**config.mk**
```make
export PLATFORM = asap7
export DESIGN_NAME = spi_xfer_seq
export DESIGN_NICKNAME = d
export VERILOG_FILES = /design/src/rtl/spi_seq_pkg.sv /design/src/rtl/spi_clk_div.sv /design/src/rtl/spi_xfer_seq.sv
export SDC_FILE = /design/constraint.sdc
export NUM_CORES = 1
export LEC_CHECK = 0
export ABC_AREA = 1
export BUFFER_PORTS_ARGS = -buffer_cell BUFx4_ASAP7_75t_R
export CORE_AREA = 1 1 13 10.8
export CORNER = WC
export DETAILED_ROUTE_END_ITERATION = 7
export DIE_AREA = 0 0 14 11.8
export HOLD_SLACK_MARGIN = 8.0
export SYNTH_ARGS = -nofsm -noshare
export SYNTH_HDL_FRONTEND = slang
export SYNTH_HIERARCHICAL = 1
export SYNTH_MINIMUM_KEEP_SIZE = 0
export SYNTH_SLANG_ARGS = --single-unit
```
**constraint.sdc**
```tcl
# times in ps, capacitances in fF
create_clock -name clk_i -period 1180 [get_ports clk_i]
set_input_delay 0 -clock clk_i [delete_from_list [all_inputs] [get_ports clk_i]]
set_output_delay 0 -clock clk_i [all_outputs]
set_load 5 [all_outputs]
```
**src/rtl/spi_seq_pkg.sv**
```systemverilog
// Shared types and helpers for the SPI transfer sequencer: FSM states,
// frame-length decode and edge counter sizing.
package spi_seq_pkg;

  typedef enum logic [1:0] {
    ST_IDLE,
    ST_SETUP,
    ST_XFER,
    ST_HOLD
  } state_e;

  // Edge index runs 0..2N-1, at most 63 for a 32-bit frame.
  localparam int EDGE_W = 6;

  function automatic logic [EDGE_W-1:0] frame_bits(input logic [1:0] dtb);
    return {1'b0, dtb, 3'b000} + 6'd8;
  endfunction

  // Index of the final SCK edge of a frame, 2N-1.
  function automatic logic [EDGE_W-1:0] last_edge(input logic [1:0] dtb);
    logic [EDGE_W-1:0] n;
    n = frame_bits(dtb);
    return EDGE_W'({n, 1'b0} - 7'd1);
  endfunction

endpackage

```
**src/rtl/spi_clk_div.sv**
```systemverilog
// Loadable half-period counter: ticks when the count reaches div_i, then wraps.
// One extra bit of headroom keeps an all-ones divider from aliasing.
module spi_clk_div #(
  parameter int W = 16
) (
  input  logic         clk_i,
  input  logic         rst_i,
  input  logic         clr_i,
  input  logic [W-1:0] div_i,
  output logic         tick_o
);

  logic [W:0] cnt_q, cnt_d;

  assign tick_o = (cnt_q == {1'b0, div_i});

  always_comb begin
    cnt_d = cnt_q + (W+1)'(1);
    if (clr_i || tick_o) cnt_d = '0;
  end

  always_ff @(posedge clk_i or posedge rst_i) begin
    if (rst_i) cnt_q <= '0;
    else       cnt_q <= cnt_d;
  end

endmodule

```
**src/rtl/spi_xfer_seq.sv**
```systemverilog
// SPI master transfer sequencer: frames NSS, generates SCK from the divider and
// strobes the shift-register datapath (load/shift/sample). All outputs registered.
module spi_xfer_seq
  import spi_seq_pkg::*;
#(
  parameter int DIV_WIDTH = 16,
  parameter int NSS_NUM   = 1
) (
  input  logic                 clk_i,
  input  logic                 rst_i,
  input  logic                 en_i,
  input  logic                 start_i,
  input  logic                 cpol_i,
  input  logic                 cpha_i,
  input  logic                 ass_i,
  input  logic [1:0]           dtb_i,
  input  logic [DIV_WIDTH-1:0] div_i,
  input  logic [NSS_NUM-1:0]   nss_i,
  output logic                 sck_o,
  output logic [NSS_NUM-1:0]   nss_o,
  output logic                 load_o,
  output logic                 shift_o,
  output logic                 sample_o,
  output logic                 busy_o,
  output logic                 done_o
);

  state_e                state_q, state_d;
  logic                  sck_q, sck_d;
  logic [NSS_NUM-1:0]    nss_q, nss_d;
  logic                  busy_q, busy_d;
  logic                  done_q, done_d;
  logic                  load_q, load_d;
  logic                  shift_q, shift_d;
  logic                  sample_q, sample_d;
  logic [EDGE_W-1:0]     edge_q, edge_d;
  logic [EDGE_W-1:0]     last_q, last_d;
  logic                  cpol_q, cpol_d;
  logic                  cpha_q, cpha_d;
  logic                  ass_q, ass_d;
  logic [DIV_WIDTH-1:0]  div_q, div_d;
  logic                  tick;
  logic                  div_clr;

  // The half-period count restarts on every state change and is parked in IDLE.
  assign div_clr = (state_d != state_q) || (state_q == ST_IDLE);

  spi_clk_div #(.W(DIV_WIDTH)) u_clk_div (
    .clk_i  (clk_i),
    .rst_i  (rst_i),
    .clr_i  (div_clr),
    .div_i  (div_q),
    .tick_o (tick)
  );

  always_comb begin
    state_d  = state_q;
    sck_d    = sck_q;
    nss_d    = nss_q;
    busy_d   = busy_q;
    done_d   = 1'b0;
    load_d   = 1'b0;
    shift_d  = 1'b0;
    sample_d = 1'b0;
    edge_d   = edge_q;
    last_d   = last_q;
    cpol_d   = cpol_q;
    cpha_d   = cpha_q;
    ass_d    = ass_q;
    div_d    = div_q;

    case (state_q)
      ST_IDLE: begin
        sck_d  = cpol_i;
        nss_d  = ass_i ? '1 : nss_i;
        busy_d = 1'b0;
        edge_d = '0;
        if (start_i && en_i) begin
          state_d = ST_SETUP;
          busy_d  = 1'b1;
          load_d  = 1'b1;
          nss_d   = ass_i ? '0 : nss_i;
          cpol_d  = cpol_i;
          cpha_d  = cpha_i;
          ass_d   = ass_i;
          div_d   = div_i;
          last_d  = last_edge(dtb_i);
        end
      end
      ST_SETUP: begin
        if (!ass_q) nss_d = nss_i;
        if (tick) state_d = ST_XFER;
      end
      ST_XFER: begin
        if (!ass_q) nss_d = nss_i;
        if (tick) begin
          sck_d = ~sck_q;
          // Even edge index = leading edge, odd = trailing edge.
          sample_d = cpha_q ? edge_q[0] : ~edge_q[0];
          shift_d  = cpha_q ? ~edge_q[0] : (edge_q[0] && (edge_q != last_q));
          if (edge_q == last_q) begin
            state_d = ST_HOLD;
            edge_d  = '0;
          end else begin
            edge_d = edge_q + EDGE_W'(1);
          end
        end
      end
      ST_HOLD: begin
        if (!ass_q) nss_d = nss_i;
        if (tick) begin
          state_d = ST_IDLE;
          sck_d   = cpol_q;
          nss_d   = ass_q ? '1 : nss_i;
          busy_d  = 1'b0;
          done_d  = 1'b1;
        end
      end
      default: state_d = ST_IDLE;
    endcase

    // Disable wins over everything: drop the frame silently.
    if ((state_q != ST_IDLE) && !en_i) begin
      state_d  = ST_IDLE;
      sck_d    = cpol_i;
      nss_d    = ass_i ? '1 : nss_i;
      busy_d   = 1'b0;
      done_d   = 1'b0;
      shift_d  = 1'b0;
      sample_d = 1'b0;
      edge_d   = '0;
    end
  end

  always_ff @(posedge clk_i or posedge rst_i) begin
    if (rst_i) begin
      state_q  <= ST_IDLE;
      sck_q    <= 1'b0;
      nss_q    <= '1;
      busy_q   <= 1'b0;
      done_q   <= 1'b0;
      load_q   <= 1'b0;
      shift_q  <= 1'b0;
      sample_q <= 1'b0;
      edge_q   <= '0;
      last_q   <= '0;
      cpol_q   <= 1'b0;
      cpha_q   <= 1'b0;
      ass_q    <= 1'b0;
      div_q    <= '0;
    end else begin
      state_q  <= state_d;
      sck_q    <= sck_d;
      nss_q    <= nss_d;
      busy_q   <= busy_d;
      done_q   <= done_d;
      load_q   <= load_d;
      shift_q  <= shift_d;
      sample_q <= sample_d;
      edge_q   <= edge_d;
      last_q   <= last_d;
      cpol_q   <= cpol_d;
      cpha_q   <= cpha_d;
      ass_q    <= ass_d;
      div_q    <= div_d;
    end
  end

  assign sck_o    = sck_q;
  assign nss_o    = nss_q;
  assign busy_o   = busy_q;
  assign done_o   = done_q;
  assign load_o   = load_q;
  assign shift_o  = shift_q;
  assign sample_o = sample_q;

endmodule
```
### After elaboration in Yosys (flattened, before gate mapping)

Cells that the tools add are included.
Widths: inputs -> output; s select.

| storage, ports and cells | value |
|---|---|
| input port bits | 26 |
| output and inout bits | 7 |
| bits in registers | 57 |
| word-level logic and storage cells | 86 |

| operators by class | value |
|---|---|
| reductions and logical operators | 16 |
| multiplexer cells | 40 |
| bitwise logic cells | 2 |
| equal/unequal tests | 9 |
| add/sub/neg operators | 4 |

Operator list:

| cell | number |
|---|---|
| $mux 1 | 25 |
| $mux 6 | 3 |
| $add 17x1->17 const B | 1 |
| $eq 17x16->1 | 1 |
| $mux 17 | 1 |
| $mux 2 | 6 |
| $pmux 6 s2 | 1 |
| $pmux 2 s4 | 1 |
| $add 6x1->6 const B | 1 |
| $eq 6x6->1 | 1 |
| $ne 3x2->1 const B | 2 |
| $ne 6x6->1 | 1 |
| $pmux 1 s3 | 2 |
| $reduce_and 2->1 | 3 |
| $reduce_bool 3->1 | 2 |
| $sub 6x1->6 const B | 1 |
| $add 5x4->5 const B | 1 |
| $eq 2x2->1 const B | 2 |
| $reduce_bool 4->1 | 1 |
| $logic_and 1x1->1 | 3 |
| $reduce_and 3->1 | 1 |
| $eq 2x1->1 const B | 1 |
| $logic_not 2->1 | 1 |
| $logic_or 1x1->1 | 2 |
| other kinds (6) | 7 |

### Logic depth before layout (Yosys ltp)

Gate-level depths: netlist of run 1.

| depth | value |
|---|---|
| depth in word-level cells | 9 |
| mapped depth | 16 |
| mapped depth without buffers | 15 |

### Modules after synthesis

Netlist of run 1, hierarchy kept.

Modules (own cells, without submodules):

| module | instances | sequential area each (µm²) | cells each | area an instance (µm²) |
|---|---|---|---|---|
| spi_xfer_seq | 1 | 14.026 | 201 | 29.131 |
| spi_clk_div | 1 | 6.444 | 144 | 21.097 |

### Least setup slack after synthesis of run 1

OpenSTA, ideal clock, no wires.

| timing | value |
|---|---|
| path kind | flip-flop to flip-flop |
| start point | reg u_clk_div.cnt_q[0] |
| end point | reg u_clk_div.cnt_q[10] |
| period minus slack after synthesis | 588.4 ps |
| path buffers | 1 |
| data required time | 1144.9 ps |
| arrival | 553.3 ps |
| slack | 591.6 ps |
| setup time | 35.1 ps |
| cell stages (with the launch flop) | 16 |
| cell sequence | DFFASRHQNx1 INVx1 AOI22x1 NAND2x1 NOR3x1 NAND3x1 NOR2x1 AND3x1 AOI21x1 INVx2 NAND2x1 NAND2x1 INVx1 OAI21x1 BUFx12f NOR2x2 |

| between the ends | value |
|---|---|
| longest elaborated chain between the ends | 8 |
| elaborated cells between the ends (all ways) | 11 |
| classes of those cells | add/sub (1); eq/ne (2); mux (6); reduce/logical (2) |

Ends and longest elaborated chain:

| item | line | RTL |
|---|---|---|
| start, declared | spi_clk_div.sv:13 | `logic [W:0] cnt_q, cnt_d;` |
| start signal, assigned | spi_clk_div.sv:24 | `else cnt_q <= cnt_d;` |
| $eq 17x16->1 * | spi_clk_div.sv:15 | `assign tick_o = (cnt_q == {1'b0, div_i});` |
| via tick | spi_xfer_seq.sv:42 | `logic tick;` |
| $mux 2, on equally long branches | spi_xfer_seq.sv:111, spi_xfer_seq.sv:92, spi_xfer_seq.sv:96 |  |
| $pmux 2 s4 * | spi_xfer_seq.sv:72 | `case (state_q)` |
| $mux 2 * | spi_xfer_seq.sv:123 | `if ((state_q != ST_IDLE) && !en_i) begin` |
| via state_d[0] | spi_xfer_seq.sv:28 | `state_e state_q, state_d;` |
| $ne 2x2->1 * | spi_xfer_seq.sv:46 | `assign div_clr = (state_d != state_q) \|\| (state_q == ST_IDLE);` |
| $logic_or 1x1->1 * | spi_xfer_seq.sv:46 |  |
| via div_clr | spi_xfer_seq.sv:43 | `logic div_clr;` |
| $logic_or 1x1->1 * | spi_clk_div.sv:19 | `if (clr_i \|\| tick_o) cnt_d = '0;` |
| $mux 17 * | spi_clk_div.sv:19 |  |
| via u_clk_div.cnt_d[10] | spi_clk_div.sv:13 |  |

The timed path passes the listed nets; every way through them passes the cells marked *.
A chain may end at the register's enable or synchronous reset.

### Worst setup path in the final report of run 1

| timing | value |
|---|---|
| start point | reg u_clk_div.cnt_q[4] |
| end point | reg u_clk_div.cnt_q[16] |

Same word-level chain as after synthesis.

==> summary.md, run 1 <==
| Metric | Value |
|---|---|
| Design Power | `about 0.096 mW` |
| Max Clock Skew | `a little over 6 ps` |
| Cell family with most CP delay | `simple AND/OR/NAND/NOR gates` |
| Yosys warns | `33` |
| Critical path's slowest cell | `DFFASRHQNx1` |
| Slowest stage delay, CP | `about 130 ps` |
| Final Hold Fails | `0` |
| Status | `finished clean` |
| Launch point of the worst path | `u_clk_div/cnt_q[4]$_DFF_PP0_` |
| Tmin final | `~660 ps` |
| First drt pass iteration count | `4` |
| Routability cong. | `~0.53` |
| WL/cell | `1.52 um` |
| Sw Pwr | `between 0.03 and 0.04 mW` |
| Final setup TNS | `0 ps` |
| Routed vias | `approximately 3300` |
| N_diodes | `0` |
| CTS Buffer Depth | `2` |
| Cell variety after synth | `38` |
| RSZ-0062 raised after global routing | `false` |
| CTS tree | `done` |
| Final Max Slew Viols | `0` |
| Clock latency on the worst-skew pair | `around 86 ps` |
| Arrival time worst endpoint | `739 ps` |
| Worst rel slew slack | `23.3%` |
| GRT Resource Usage Total | `6.76%` |
| Crit share post-route | `a little under three fifths` |
| Pleak | `between 600 and 700 nW` |
| Post-route ant nets | `0` |
| Final core area utilization | `54.0%` |
| FMAX | `~1500 MHz` |
| Detailed-route wire length | `869 um` |
| M4 wire length | `approximately 53 um` |
| Fin cells | `around 570` |
| Via density per instance | `just under 6` |
| Core Area | `between 100 and 150 um^2` |
| Crit-path cells | `XNOR2x1, NOR2x1, AND3x1, NAND3x1, NOR2x1, AND3x1, AOI21x1, INVx2, NAND2x1, NAND2x1, INVx1, OAI21x1, BUFx2, NOR2x1` |
| Clk slew on worst S/H paths | `around 43 ps` |
| #FFs+latches synth | `54` |
| CP bufs+invs | `3` |
| Hold Crit Class | `in -> reg` |
| Required @ worst endpoint | `~1300 ps` |
| Initial DRC count | `55` |
| Worst R2R End | `u_clk_div/cnt_q[16]$_DFF_PP0_` |
| P&R area growth vs syn | `24.8%` |
| Switching share of power | `about a third` |
| Number of cells on the critical path | `14` |
| Die area | `between 150 and 200 um^2` |
| CTS Root Cell | `BUFx4` |
| Ys async rst share | `between 90% and 100%` |
| Final setup violation count | `0` |
| Crit path capture | `u_clk_div/cnt_q[16]$_DFF_PP0_` |
| Combinational power share | `around 40%` |
| Post-Synthesis Cells | `approximately 350` |
| DIE HEIGHT | `11.8 um` |
| Slew @ Worst Pin | `around 250 ps` |
| Setup CP Type | `reg -> reg` |
| Drt drc | `0` |
| Final Cell Area | `62.7 um^2` |
| Number of global-route vias before repair | `just over 3000` |
| Port Buffers | `32` |
| DR WL M3 | `406 um` |
| CTS resizes | `0` |
| DRT M2 WL | `about 400 um` |
| Crit-path most repeated cell | `NOR2x1` |
| R2R cell count | `14` |
| CTS HTree Levels | `2` |
| Grt ovf | `0` |
| Pint | `0.0620 mW` |
| Share of cells above drive strength 1 | `between 40% and 50%` |
| Placed inst area | `about 57 um^2` |
| CP Capture Type | `register` |
| DP Wirelength | `approximately 620 um` |
| Initial core utilization | `roughly 43%` |
| Clk pwr share | `21.8%` |
| R2r setup slk | `around 520 ps` |
| First-pass GRT wire length | `around 1.4 mm` |
| Primary FF master, synth | `DFFASRHQNx1` |
| Syn avg cell area | `roughly 0.15 um^2` |
| Mapped cell area | `around 50 um^2` |
| Io pins | `33` |
| Die X | `between 10 and 15 um` |
| Row count | `36` |
| Worst setup SP type | `register` |
| PwrDens | `1530 mW/mm^2` |
| Clock sink total | `54` |
| Post-synthesis sequential area ratio | `between 40% and 50%` |
| Final nets | `~530` |
| Crit Path Max Fanout | `17` |
| Launch point of the worst reg-to-reg path | `u_clk_div/cnt_q[4]$_DFF_PP0_` |
| Number of buffers created by CTS | `5` |
| Largest net degree at the start of global routing | `35` |
| Flop pwr share | `roughly two fifths` |
| Peak supply drop | `slightly below 600 uV` |
| Post-placement cell count | `just under 500` |
| Maxcap violations | `0` |
[power by group through the flow]
stage | clock, mW | sequential [mW] | combinational (mW)
after floorplan | 0 | 0.0373 | 0.0294
after global placement | 0 | 0.0377 | 0.0331
after detailed placement | 0 | 0.0377 | 0.0332
after global routing | 0.0225 | 0.0370 | 0.0401
final | 0.0209 | 0.0367 | 0.0381
after CTS | 0.0215 | 0.0368 | 0.0378
[synth_stat cells (2+ instances only)]
| master | instances | area share, % |
|---|---|---|
| XNOR2x1 | 5 | 1.7 |
| INVx2 | 5 | 0.58 |
| OA21x2 | 2 | 0.41 |
| AOI21x1 | 7 | 1.6 |
| AND2x4 | 3 | 0.87 |
| DFFASRHQNx1 | 54 | 41 |
| BUFx2 | 2 | 0.29 |
| AND2x2 | 19 | 3.3 |
| NOR2x2 | 16 | 4.6 |
| AO21x2 | 8 | 1.6 |
| NAND3x1 | 13 | 4.2 |
| TIEHIx1 | 2 | 0.17 |
| BUFx6f | 4 | 1.2 |
| OAI21x1 | 10 | 2.3 |
| AOI22x1 | 3 | 0.87 |
| OR4x1 | 3 | 0.61 |
| AO21x1 | 21 | 3.7 |
| XNOR2x2 | 10 | 3.2 |
| AOI211x1 | 2 | 0.70 |
| NOR2x1 | 31 | 5.4 |
| XOR2x2 | 18 | 5.7 |
| OA211x2 | 4 | 0.93 |
| NOR3x1 | 3 | 0.96 |
| NAND2x2 | 2 | 0.58 |
| AND3x1 | 6 | 1.0 |
| OR2x2 | 2 | 0.35 |
| INVx1 | 55 | 4.8 |
| NAND2x1 | 23 | 4.0 |
| OR3x1 | 3 | 0.52 |
[worst reg2reg max path: stages, from the launching register on]
cell and delay, ps:
DFFASRHQNx1 126, XNOR2x1 48, NOR2x1 27, AND3x1 44
NAND3x1 19, NOR2x1 46, AND3x1 61, AOI21x1 30
INVx2 19, NAND2x1 15, NAND2x1 23, INVx1 17
OAI21x1 12, BUFx2 117, NOR2x1 50
[worst min-delay path by stage]
stage | startpoint | end | slack, ps | cells after the start
after floorplan | div_i[10] | div_q[10]$_DFFE_PP0P_ | 11 | 1
after global placement | rst_i | div_q[4]$_DFFE_PP0P_ | 22 | 2
after detailed placement | rst_i | div_q[4]$_DFFE_PP0P_ | 22 | 2
after CTS | div_i[0] | div_q[0]$_DFFE_PP0P_ | 8 | 4
after global routing | ass_i | nss_o$_DFF_PP1_ | 13 | 5
final | en_i | edge_q[3]$_DFFE_PP0P_ | 12 | 5
[repair_timing]
item,in CTS,in global routing
hold buffers,65,6
setup endpoints to repair,0,0
setup buffers,0,0
hold endpoints to repair,50,6
[metrics by stage]
| step | setup WS, ps | hold WS (ps) |
|---|---|---|
| after detailed placement | 521 | 21.9 |
| after CTS | 515 | 8.41 |
| after global routing | 486 | 12.8 |
| final | 517 | 11.7 |
| after floorplan | 592 | 10.6 |
| after global placement | 534 | 22.1 |
[flip-flops by register name, summed over array words and instances, names as in the netlist]
register and count:
done_o 1, cpol_q 1, sample_o 1, nss_o 1
cpha_q 1, shift_o 1, busy_o 1, div_q 16
sck_o 1, edge_q 6, state_q 2, ass_q 1
last_q 3, load_o 1, u_clk_div/cnt_q 17
[cell families (layout without fill, tap and decap cells)]
logic type	after synthesis	after routing	share of synthesized area (%)
buf+inv	70	172	7.92
simple gates	125	125	27.0
flops	54	54	40.8
other cells	2	54	0.174
xor+xnor	34	34	11.0
compound gates	60	60	13.1
[placed cells by master, fill, tap and decap left out, drive strengths merged, types with 4 or more instances in the layout]
cell type  count
AND2          22
AND3           6
AO21          29
AOI21          7
BUF          111
DFFASRHQN     54
INV           61
NAND2         25
NAND3         14
NOR2          47
OA211          4
OAI21         10
TIEHI         54
XNOR2         15
XOR2          19
[area by class of cell]
type                       instances  area [um^2]
tap                               72         2.10
tie                               54         2.36
fill                             642         53.3
clock buffer                       6        0.685
timing repair buffer             105         8.59
multi-input combinational        219         25.7
sequential                        54         20.5
inverter                          61         2.80
[layer usage]
layer | global-route usage, % | vias to the layer above | share of wire (%)
M6 | 0 | 0 | 0
M7 | 0 | - | 0
M5 | 1.46 | 0 | 1.4
M1 | - | 1312 | -
M4 | 1.88 | 17 | 6.1
M2 | 16.8 | 1860 | 46
M3 | 13.0 | 122 | 47
Power figures use the tool's default switching activity.
==> inputs of run 2 (changes only) <==
Settings changed: PLACE_DENSITY from default to 0.66.
Clock period 1180 ps to 600 ps, I/O delays scaled along.
==> summary.md, run 2 (synthesis results as in run 1) <==
| Metric | Value |
|---|---|
| Core Area | `116 um^2 (unchanged)` |
| Port Buffers | `32 (unchanged)` |
| Worst rel slew slack | `22.9% (-0.40 points)` |
| Final Max Slew Viols | `0 (unchanged)` |
| CTS tree | `done` |
| Post-route ant nets | `0 (unchanged)` |
| Tmin final | `574 ps (-88.6 ps)` |
| Slowest stage delay, CP | `95 ps (-31 ps)` |
| P&R area growth vs syn | `28.1%` |
| Cell family with most CP delay | `simple AND/OR/NAND/NOR gates` |
| WL/cell | `1.51 um (-1.1%)` |
| Setup CP Type | `reg -> reg` |
| Worst setup SP type | `register` |
| Initial DRC count | `60 (+9.1%)` |
| Peak supply drop | `1100 uV (+90%)` |
| Pleak | `639 nW (+5.3%)` |
| Crit share post-route | `95.7% (+40 points)` |
| Drt drc | `0 (unchanged)` |
| Via density per instance | `5.66 (-2.3%)` |
| Hold_ws | `23.2 ps (+11.5 ps)` |
| Arrival time worst endpoint | `632 ps (-107 ps)` |
| Io pins | `33 (unchanged)` |
| CTS HTree Levels | `2 (unchanged)` |
| N_diodes | `0 (unchanged)` |
| DIE HEIGHT | `11.8 um (unchanged)` |
| FMAX | `1740 MHz (+15%)` |
| Hold Crit Class | `in -> async` |
| Clock sink total | `54 (unchanged)` |
| Final Hold Fails | `0 (unchanged)` |
| Status | `finished clean` |
| Final setup violation count | `0 (unchanged)` |
| Die X | `14 um (unchanged)` |
| CP Capture Type | `register` |
| Largest net degree at the start of global routing | `22 (-37%)` |
| Final nets | `546 (+3.8%)` |
| Number of buffers created by CTS | `5 (unchanged)` |
| Share of cells above drive strength 1 | `43.6% (+2.7 points)` |
| Critical path's slowest cell | `DFFASRHQNx1` |
| Die area | `165 um^2 (unchanged)` |
| CTS Root Cell | `BUFx4` |
| Row count | `36 (unchanged)` |
| First-pass GRT wire length | `1.54 mm (+6.2%)` |
| Detailed-route wire length | `893 um (+2.8%)` |
| CTS Buffer Depth | `2 (unchanged)` |
| Most frequent standard cell in the layout excluding fill and tap cells | `BUFx2` |
| RSZ-0062 raised after global routing | `false` |
| Max Clock Skew | `5.94 ps (-0.224 ps)` |
| CP bufs+invs | `4 (+1)` |
| Maxcap violations | `0 (unchanged)` |
| Clk slew on worst S/H paths | `46 ps (+3 ps)` |
| Initial core utilization | `43.3% (unchanged)` |
| Max reg flops | `17 (unchanged)` |
| Biggest regs | `u_clk_div/cnt_q x17, div_q x16, edge_q x6` |
| Number of global-route vias before repair | `3262 (+5.1%)` |
| GRT Resource Usage Total | `7.23% (+0.47 points)` |
| First drt pass iteration count | `4 (unchanged)` |
| Final setup TNS | `0 ps (unchanged)` |
| Routed vias | `3358 (+1.4%)` |
| Place WS | `24.2 ps (-496 ps)` |
| Required @ worst endpoint | `658 ps (-598 ps)` |
| Slew @ Worst Pin | `247 ps (+1.29 ps)` |
| Crit-path cells | `INVx1, XNOR2x1, NOR2x1, AND3x1, NAND3x1, NOR2x2, AND3x1, AOI21x1, INVx2, NAND2x1, NAND2x1, INVx1, OAI21x1, BUFx6f, NOR2x1` |
| Crit Path Max Fanout | `17 (unchanged)` |
| Grt ovf | `0 (unchanged)` |
| Fin worst setup slack | `26.0 ps (-491 ps)` |
| DP Wirelength | `653 um (+5.0%)` |
| PwrDens | `2990 mW/mm^2 (+96%)` |
| Most frequent cells in the layout | `92 x BUFx2, 54 x INVx1, 54 x DFFASRHQNx1, 54 x TIEHIx1, 37 x BUFx4` |
| Routability cong. | `0.565 (+5.8%)` |
| Clock latency on the worst-skew pair | `87 ps (+2 ps)` |
| Largest Register | `u_clk_div/cnt_q` |
==> run 2: per-layer routing <==
layer	track usage [%]	up-vias	wire length, um
M2	17.6	1879	381
M3	14.3	111	432
M5	1.87	0	22
M7	0	-	0
M1	-	1352	-
M4	1.66	16	57
M6	0	0	0
==> run 2: repair_timing <==
action	in CTS	in global routing
resized for setup	0	1
setup buffers	0	2
setup endpoints to repair	0	10
hold buffers	75	0
endpoints found under the hold margin	63	0
==> run 2: worst min-delay path: stages <==
cell,delay (ps)
BUFx2,23
BUFx2,26
BUFx2,26
BUFx4,38
BUFx2,30
INVx2,16
==> run 2: power breakdown <==
part,total [mW],switching [mW],leakage (nW),internal [mW]
sequential,0.0718,0.00427,112,0.0674
clock,0.0420,0.0280,12.1,0.0139
combinational,0.0786,0.0374,515,0.0406
total,0.192,0.0697,639,0.122
==> run 2: final timing paths <==
path | start | endpoint | slack, ps | cells past startpoint
worst min register to register | last_q[3]$_DFFE_PP0P_ | last_q[3]$_DFFE_PP0P_ | 91 | 1
worst max register to register | div_q[4]$_DFFE_PP0P_ | u_clk_div/cnt_q[16]$_DFF_PP0_ | 26 | 15
min in group clk_i | dtb_i[0] | last_q[4]$_DFFE_PP0P_ | 25 | 5
worst min-delay path | rst_i | nss_o$_DFF_PP1_ | 23 | 6
max in group asynchronous | rst_i | div_q[9]$_DFFE_PP0P_ | 460 | 7
worst max-delay path | div_q[4]$_DFFE_PP0P_ | u_clk_div/cnt_q[16]$_DFF_PP0_ | 26 | 15
==> run 2: per-stage QoR <==
stage                     utilization [%]  cell area [um^2]  cells  total power, mW
final                                55.5              64.4    593            0.192
after global routing                 55.5              64.4    593            0.200
after CTS                            55.3              64.2    591            0.193
after detailed placement             49.9              57.9    508            0.140
after global placement               49.9              57.9    508            0.140
after floorplan                         -              52.5    397            0.131
==> run 2: cell type report <==
cell class | instances | area (um^2)
Clock buffer | 5 | 0.510
Inverter | 61 | 2.80
Sequential cell | 54 | 20.5
Clock inverter | 3 | 0.248
Tap cell | 72 | 2.10
Timing Repair Buffer | 125 | 10.1
Multi-Input combinational cell | 219 | 25.7
Tie cell | 54 | 2.36
Fill cell | 631 | 51.6
==> inputs of run 3 (changes only) <==
Settings changed: MAX_ROUTING_LAYER from default to M5.
==> summary.md, run 3 (synthesis results as in run 1) <==
| Metric | Value |
|---|---|
| Status | `finished clean` |
| Final nets | `546 (unchanged)` |
| Final Max Slew Viols | `0 (unchanged)` |
| P&R area growth vs syn | `28.5%` |
| Drt drc | `0 (unchanged)` |
| CTS resizes | `0 (unchanged)` |
| Number of global-route vias before repair | `3337 (+2.3%)` |
| Fin cells | `593 (unchanged)` |
| Crit Path Max Fanout | `17 (unchanged)` |
| Initial DRC count | `54 (-10%)` |
| Combinational power share | `39.0% (-1.9 points)` |
| Setup CP Type | `reg -> reg` |
| Pint | `0.131 mW (+7.4%)` |
| Routed vias | `3382 (+0.71%)` |
| Clock sink total | `54 (unchanged)` |
| Fin worst setup slack | `21.9 ps (-4.18 ps)` |
| Max Clock Skew | `6.03 ps (+0.0868 ps)` |
| Die area | `165 um^2 (unchanged)` |
| Io pins | `33 (unchanged)` |
| Critical path's slowest cell | `DFFASRHQNx1` |
| CP bufs+invs | `3 (-1)` |
| FMAX | `1730 MHz (-0.72%)` |
| Post-route ant nets | `0 (unchanged)` |
| WL/cell | `1.54 um (+2.2%)` |
| Place WS | `25.5 ps (+1.22 ps)` |
| Clk slew on worst S/H paths | `45 ps (about the same)` |
| Row count | `36 (unchanged)` |
| Tmin final | `578 ps (+4.18 ps)` |
| Crit-path cells | `XOR2x2, OA211x2, NAND3x1, NOR2x1, AND3x1, AOI21x1, INVx2, NAND2x1, NAND2x1, INVx1, OAI21x1, BUFx6f, NOR2x2` |
| Core Area | `116 um^2 (unchanged)` |
| Worst rel slew slack | `22.6% (-0.30 points)` |
| Final core area utilization | `55.6% (+0.15 points)` |
| CTS Root Cell | `BUFx4` |
| Share of cells above drive strength 1 | `43.4% (-0.19 points)` |
| Final setup violation count | `0 (unchanged)` |
| CTS HTree Levels | `2 (unchanged)` |
| First drt pass iteration count | `3 (-1)` |
| Number of buffers created by CTS | `5 (unchanged)` |
| Final setup TNS | `0 ps (unchanged)` |
| RSZ-0062 raised after global routing | `false` |
| First-pass GRT wire length | `1.57 mm (+2.0%)` |
| Peak supply drop | `1430 uV (+30%)` |
| Crit-path most repeated cell | `NAND2x1` |
| CTS tree | `done` |
| Die X | `14 um (unchanged)` |
| Detailed-route wire length | `913 um (+2.2%)` |
| Max reg flops | `17 (unchanged)` |
| Cell family with most CP delay | `simple AND/OR/NAND/NOR gates` |
| Crit share post-route | `96.4% (+0.70 points)` |
| Initial core utilization | `43.3% (unchanged)` |
| CP Capture Type | `register` |
| Via density per instance | `5.70 (+0.71%)` |
| PwrDens | `3090 mW/mm^2 (+3.5%)` |
| Largest net degree at the start of global routing | `22 (unchanged)` |
| GRT Resource Usage Total | `9.61% (+2.4 points)` |
| Design Power | `0.200 mW (+3.8%)` |
| Switching share of power | `34.1% (-2.2 points)` |
| Routability cong. | `0.580 (+2.7%)` |
| Hold Crit Class | `in -> async` |
| Arrival time worst endpoint | `635 ps (+3 ps)` |
| Clk pwr share | `25.0% (+3.2 points)` |
| CTS Buffer Depth | `2 (unchanged)` |
| Maxcap violations | `0 (unchanged)` |
| Biggest regs | `u_clk_div/cnt_q x17, div_q x16, edge_q x6` |
| DIE HEIGHT | `11.8 um (unchanged)` |
| Most frequent cells in the layout | `92 x BUFx2, 54 x INVx1, 54 x DFFASRHQNx1, 54 x TIEHIx1, 37 x BUFx4` |
| Port Buffers | `32 (unchanged)` |
| Clock latency on the worst-skew pair | `86 ps (-2 ps)` |
| Required @ worst endpoint | `657 ps (about the same)` |
| Most frequent standard cell in the layout excluding fill and tap cells | `BUFx2` |
| Sw Pwr | `0.0680 mW (-2.4%)` |
| Worst setup SP type | `register` |
| DP Wirelength | `657 um (+0.66%)` |
| Slew @ Worst Pin | `248 ps (+0.949 ps)` |
| Pleak | `643 nW (+0.69%)` |
| Slowest stage delay, CP | `118 ps (+22 ps)` |
| N_diodes | `0 (unchanged)` |
| Largest Register | `u_clk_div/cnt_q` |
| Flop pwr share | `35.9% (-1.4 points)` |
| Post-placement cell count | `508 (unchanged)` |
| Final Hold Fails | `0 (unchanged)` |
| Grt ovf | `0 (unchanged)` |
[run 3: cell types whose count changed in the layout (fill, tap and decap cells not counted), sizes merged]
cell  delta
BUF      +2
INV      -2
[run 3: power by group through the flow]
stage / clock network, mW / registers (mW) / logic, mW
after floorplan: 0 / 0.0732 / 0.0575
after global placement: 0 / 0.0736 / 0.0664
after detailed placement: 0 / 0.0737 / 0.0668
after CTS: 0.0509 / 0.0718 / 0.0778
after global routing: 0.0535 / 0.0723 / 0.0822
final: 0.0500 / 0.0718 / 0.0780
[run 3: final cells by class]
| class | count | area (um^2) |
|---|---|---|
| inverter | 61 | 2.80 |
| fill | 647 | 51.5 |
| clock inverter | 1 | 0.0729 |
| tie | 54 | 2.36 |
| multi-input combinational | 219 | 25.7 |
| timing repair buffer | 125 | 10.1 |
| sequential | 54 | 20.5 |
| tap | 72 | 2.10 |
| clock buffer | 7 | 0.919 |
[run 3: worst paths after layout]
path	from	to	slack, ps	depth (start not counted)
min in group clk_i	ass_i	ass_q$_DFFE_PP0P_	27	6
setup / recovery	u_clk_div/cnt_q[2]$_DFF_PP0_	u_clk_div/cnt_q[8]$_DFF_PP0_	22	13
setup reg to reg	u_clk_div/cnt_q[2]$_DFF_PP0_	u_clk_div/cnt_q[8]$_DFF_PP0_	22	13
hold reg to reg	last_q[3]$_DFFE_PP0P_	last_q[3]$_DFFE_PP0P_	94	1
max in group asynchronous	rst_i	edge_q[4]$_DFFE_PP0P_	453	7
hold / removal	rst_i	nss_o$_DFF_PP1_	26	6
[run 3: repair_timing]
action                                  4_1_cts  5_1_grt
endpoints found under the hold margin        62        2
setup buffers                                 0        2
hold buffers                                 73        2
endpoints found under the setup margin        0        2
[run 3: worst reg2reg max path, delay by kind of cell (launching register included)]
family / cells / stage delay (ps)
and+or+nand+nor: 6 / 183
DFF: 1 / 118
AOI/OAI and AO/OA: 3 / 108
buffers and inverters: 3 / 83
xor gates and xnor gates: 1 / 58
[run 3: metrics by stage]
stage                     cell area [um^2]  hold WS, ps
after floorplan                       52.5         10.6
after global placement                57.9         48.2
after detailed placement              57.9         48.5
after CTS                             64.2         8.12
after global routing                  64.5         23.3
final                                 64.5         26.3
[run 3: metal layers]
| metal | wire length [um] | up-vias | global-route usage, % |
|---|---|---|---|
| M3 | 453 | 121 | 15.1 |
| M7 | 0 | - | - |
| M5 | 20 | 0 | 1.67 |
| M4 | 62 | 16 | 1.76 |
| M1 | - | 1351 | - |
| M6 | 0 | 0 | - |
| M2 | 377 | 1894 | 17.3 |
